File: src/rtl/counter_pkg.sv
// Shared definitions for the multi-code counter: output-code selectors and
// the binary-to-Gray conversion used on the registered output path.
package counter_pkg;

    localparam logic [1:0] MODE_BIN     = 2'b00;
    localparam logic [1:0] MODE_GRAY    = 2'b01;
    localparam logic [1:0] MODE_JOHNSON = 2'b10;
    localparam logic [1:0] MODE_RSVD    = 2'b11;

    // Works for any width up to 32; callers size-cast the result to their width.
    function automatic logic [31:0] bin2gray(input logic [31:0] bin);
        return bin ^ (bin >> 1);
    endfunction

endpackage

File: src/rtl/counter_johnson.sv
// Johnson (twisted-ring) register with 2*WIDTH states, synchronous clear and
// terminal-state decode for the current count direction.
module counter_johnson #(
    parameter int WIDTH = 4
) (
    input  logic             clk,
    input  logic             reset,
    input  logic             clear,
    input  logic             enable,
    input  logic             up,
    output logic [WIDTH-1:0] q,
    output logic [WIDTH-1:0] q_next,
    output logic             terminal
);

    localparam logic [WIDTH-1:0] TERM_UP   = {1'b1, {(WIDTH-1){1'b0}}};
    localparam logic [WIDTH-1:0] TERM_DOWN = {{(WIDTH-1){1'b0}}, 1'b1};

    logic [WIDTH-1:0] q_q;
    logic [WIDTH-1:0] q_d;

    always_comb begin
        // NOTE: default first so every path assigns q_d and no latch is inferred.
        q_d = q_q;
        if (clear) begin
            q_d = '0;
        end else if (enable) begin
            q_d = up ? {q_q[WIDTH-2:0], ~q_q[WIDTH-1]}
                     : {~q_q[0], q_q[WIDTH-1:1]};
        end
    end

    // NOTE: non-blocking assignment so every flop samples pre-edge values.
    always_ff @(posedge clk) begin
        if (reset) begin
            q_q <= '0;
        end else begin
            q_q <= q_d;
        end
    end

    assign q        = q_q;
    assign q_next   = q_d;
    assign terminal = up ? (q_q == TERM_UP) : (q_q == TERM_DOWN);

endmodule

File: src/rtl/counter_multi.sv
// Up/down counter with runtime-selectable binary, Gray or Johnson output code,
// parallel load, wrap/saturate policy and a terminal-count flag.
module counter_multi #(
    parameter int WIDTH     = 4,
    parameter int MAX_COUNT = 2**WIDTH-1,
    parameter bit WRAP      = 1'b1
) (
    input  logic             clk,
    input  logic             reset,
    input  logic             enable,
    input  logic             up,
    input  logic [1:0]       mode,
    input  logic             load,
    input  logic [WIDTH-1:0] load_val,
    output logic [WIDTH-1:0] count_out,
    output logic             tc
);

    import counter_pkg::*;

    localparam logic [WIDTH-1:0] MAX_IDX = WIDTH'(MAX_COUNT);

    logic [1:0]       mode_q, mode_d;
    logic [WIDTH-1:0] idx_q, idx_d;
    logic [WIDTH-1:0] count_q, count_d;

    logic             mode_change;
    logic             is_johnson;
    logic             j_en;
    logic             j_terminal;
    logic             bg_terminal;
    logic             load_eff;
    logic [WIDTH-1:0] j_q, j_next;

    assign mode_change = (mode != mode_q);
    assign is_johnson  = (mode_q == MODE_JOHNSON);
    assign j_en        = enable & is_johnson;
    // Load never reaches the Johnson register, so it cannot suppress a Johnson step.
    assign load_eff    = load & ~is_johnson;
    assign bg_terminal = up ? (idx_q == MAX_IDX) : (idx_q == '0);

    counter_johnson #(.WIDTH(WIDTH)) u_johnson (
        .clk      (clk),
        .reset    (reset),
        .clear    (mode_change),
        .enable   (j_en),
        .up       (up),
        .q        (j_q),
        .q_next   (j_next),
        .terminal (j_terminal)
    );

    always_comb begin
        mode_d = mode_q;
        idx_d  = idx_q;
        if (mode_change) begin
            mode_d = mode;
            idx_d  = '0;
        end else if (!is_johnson) begin
            if (load) begin
                idx_d = (load_val > MAX_IDX) ? MAX_IDX : load_val;
            end else if (enable) begin
                if (up) begin
                    idx_d = (idx_q == MAX_IDX) ? (WRAP ? '0 : idx_q) : idx_q + WIDTH'(1);
                end else begin
                    idx_d = (idx_q == '0) ? (WRAP ? MAX_IDX : idx_q) : idx_q - WIDTH'(1);
                end
            end
        end
    end

    // Encode the next state here so count_out comes straight off a flop.
    always_comb begin
        count_d = '0;
        if (!mode_change) begin
            case (mode_q)
                MODE_GRAY:          count_d = WIDTH'(bin2gray(32'(idx_d)));
                MODE_JOHNSON:       count_d = j_en ? j_next : j_q;
                MODE_BIN, MODE_RSVD: count_d = idx_d;
                default:            count_d = idx_d;
            endcase
        end
    end

    always_ff @(posedge clk) begin
        if (reset) begin
            mode_q  <= MODE_BIN;
            idx_q   <= '0;
            count_q <= '0;
        end else begin
            mode_q  <= mode_d;
            idx_q   <= idx_d;
            count_q <= count_d;
        end
    end

    assign count_out = count_q;
    assign tc = ~reset & ~mode_change & enable & ~load_eff
              & (is_johnson ? j_terminal : bg_terminal);

endmodule
File: config.mk
export PLATFORM = asap7
export DESIGN_NAME = counter_multi
export DESIGN_NICKNAME = d
export VERILOG_FILES = /design/src/rtl/counter_pkg.sv /design/src/rtl/counter_johnson.sv /design/src/rtl/counter_multi.sv
export SDC_FILE = /design/constraint.sdc
export NUM_CORES = 1
export LEC_CHECK = 0
export BUFFER_PORTS_ARGS = -buffer_cell BUFx4_ASAP7_75t_R
export CORE_MARGIN = 1
export CORE_UTILIZATION = 45
export CORNER = WC
export CTS_CLUSTER_SIZE = 16
export DETAILED_ROUTE_END_ITERATION = 7
export PLACE_DENSITY_LB_ADDON = 0.3
export SLEW_MARGIN = 5
export SYNTH_ARGS = -nofsm -noshare
export SYNTH_HDL_FRONTEND = slang
export SYNTH_HIERARCHICAL = 1
export SYNTH_MINIMUM_KEEP_SIZE = 0
export SYNTH_SLANG_ARGS = --single-unit
export TNS_END_PERCENT = 100
File: constraint.sdc
# times in ps, capacitances in fF
create_clock -name clk -period 890 [get_ports clk]
set_clock_uncertainty 5 [all_clocks]
set_input_delay 44.5 -clock clk [delete_from_list [all_inputs] [get_ports clk]]
set_output_delay 44.5 -clock clk [all_outputs]
set_load 0.5 [all_outputs]
==> results by group <==
Drt
  • Total vias in the final route: 1426
  • Antenna violation net count after detailed routing: 0
  • Initial DRC Count: 78
  • M2 Wirelength: 146 um
  • M4 routed WL: 24 um
  • Vias per cell: 6.423
  • WL M3: 173 um
  • Wirelength per Cell: 1.604 um
  • Routed WL: 356 um
  • Drt first pass iters: 3
  • Post-route DRC: 0

Synthesis
  • Syn Nets: 182
  • Synth Register Bits: 14
  • Most common cell in the netlist: INVx1
  • Area leader, netlist: DFFHQNx1
  • Async SR Flop Fraction: 0%
  • Synthesis warning total: 33
  • Largest cells by area after synthesis: DFFHQNx1, AND2x2, OA211x2
  • Avg Inst Size Synth: 0.1154 sq um
  • Syn Inst Count: 171
  • Post-synth top area share: 20.69%
  • Main synth FF type: DFFHQNx1
  • Post-synthesis sequential area ratio: 20.69%
  • Top cells by count, synth: INVx1, AND2x2, DFFHQNx1
  • Distinct cells, synth: 35
  • Mapped Area: 19.73 sq um

Floorplanning
  • Row count: 24
  • Initial core utilization: 46.21%
  • Die H: 8.620 um
  • Io pins: 16
  • Core ar.: 42.69 sq um
  • Die Wd: 8.620 um
  • Die area: 74.30 sq um

Power and ir drop
  • Leak: 264.3 nW
  • PD cells: 1707 mW/mm^2
  • Peak VDD IR: 0.3902 mV

Clock tree
  • CTS clk-pin slew, worst paths: 45 ps
  • Cts bufs inserted: 3
  • PostCTS Resize Cnt: 0
  • CTS tree: done
  • H-tree depth: 1
  • Sink Count: 14
  • Clock Path Buffers: 2
  • CTS root buffer: BUFx2
  • Cts hold-fix bufs: 0
  • Setup bufs post-CTS: 0
  • Latest clock arrival within the worst-skew pair: 65 ps

Timing
  • Slew at the pin closest to its max-slew limit: 124.3 ps
  • # setup viols final: 0
  • Setup TNS Final: 0 ps
  • Setup slack after layout: 363.8 ps
  • Rel. slew slack: 61.14%
  • Minimum clock period: 526.2 ps
  • Worst hold slack: 5.251 ps
  • Fmax: 1901 MHz
  • RSZ-0062 raised after global routing: false
  • Period utilization: 59.12%
  • Max Transition Viols Final: 0
  • Fin. Hold Viols: 0

Critical path
  • Startpoint type of the worst setup path: flip-flop
  • Buf/Inv on CP: 2
  • Worst path arrival time: 582 ps
  • Max incr delay on CP: 114 ps
  • CP max-delay cell: DFFHQNx1
  • CP startpoint: mode_q[1]
  • Largest delay contributor family on the critical path: simple AND/OR/NAND/NOR gates
  • Worst Path Required: 946 ps
  • Worst setup EP type: flip-flop
  • Critical path class: reg2reg
  • Reg2reg start: mode_q[1]
  • Worst path cell trace: INVx2 > AND3x1 > INVx1 > OR3x1 > OA211x2 > AND2x2 > AOI21x1 > OAI22x1 > AO32x1
  • Crit path max fanout: 10

Cells and area
  • Final core area utilization: 50.17%
  • Antenna cells: 0
  • Layout cell share with drive strength beyond 1: 37.93%
  • Fillers: 224
  • Synthesis-to-finish area growth: 8.572%
  • Design Area, Final: 21.42 sq um
  • Final-stage net count: 186
  • Register area: 4.082 sq um
  • Multi-input gate area: 13.05 sq um

Placement
  • Routability Congestion: 0.4965
  • Setup WS pre-CTS: 382.9 ps
  • Post-DP HPWL: 281.7 um
  • # port buffers: 15
  • Area after DPL: 21.08 sq um

Status
  • Outcome: complete, no violations

Global route
  • Gr ovfl total: 0
  • Vias in the first global route: 1357
  • First-pass GRT wire length: 600 um
  • Largest net degree at the start of global routing: 15
  • GRT Total Usage: 6.179%

Run
  • Maxcap violations: 0

Min path
  • Hold Path Origin: reset
  • Hold Crit Class: in2reg
per-layer routing:
metal  vias up  track usage, %  share of wire (%)
M1         579               -                  -
M2         765           14.09                 41
M3          69           12.03                 49
M4          13           1.688                6.7
M5           0           2.166                3.1
M6           0               0                  0
M7           -               0                  0
through the flow:
| step | total power, mW | std cells |
|---|---|---|
| finish | 0.03655 | 222 |
| global route | 0.03760 | 222 |
| CTS | 0.03653 | 222 |
| detailed placement | 0.02769 | 218 |
| global placement | 0.02755 | 218 |
| floorplan | 0.02605 | 171 |
report_power, final:
part           internal, mW  leakage (nW)  switching (mW)
registers            0.0151          36.2        0.000702
clock network       0.00429          4.71         0.00510
logic               0.00539           223         0.00572
layout make-up:
type / count / share of cell area, %
timing repair buffer: 15 / 7.148
multi-input combinational: 119 / 60.93
inverter: 22 / 4.765
tap: 48 / 6.535
clock buffer: 4 / 1.566
sequential: 14 / 19.06
layout by cell type, fill, tap and decap left out, drive strengths merged, types with 2 or more instances in the layout:
cell | netlist | final
INV | 22 | 22
BUF | 16 | 19
AND2 | 17 | 17
DFFHQN | 14 | 14
NAND2 | 12 | 12
OA211 | 11 | 11
AO21 | 10 | 10
AND3 | 9 | 9
OR3 | 9 | 9
OAI21 | 9 | 9
NOR2 | 7 | 7
AND4 | 5 | 5
XOR2 | 5 | 5
OR4 | 4 | 4
OR2 | 3 | 3
XNOR2 | 3 | 3
AO211 | 2 | 2
OA21 | 2 | 2
AOI21 | 2 | 2
OAI22 | 2 | 2
AO32 | 2 | 2
registers in the layout, indices dropped and copies added (netlist names):
register,count
u_johnson/q,4
count_out,4
mode_q,2
idx_q,4
final timing paths:
path	to	slack, ps	cells past startpoint
hold / removal	idx_q[1]	5	2
setup / recovery	count_out[0]	364	9
hold reg to reg	u_johnson/q[1]	114	2
setup reg to reg	count_out[0]	364	9
logic make-up (layout without fill, tap and decap cells):
| family | count (synthesis) | after routing | synth area share (%) |
|---|---|---|---|
| buffers and inverters | 38 | 41 | 13.16 |
| and+or+nand+nor | 66 | 66 | 30.82 |
| AOI/OAI and AO/OA | 45 | 45 | 28.53 |
| xor gates and xnor gates | 8 | 8 | 6.800 |
| DFF | 14 | 14 | 20.69 |
Power figures use the tool's default switching activity.
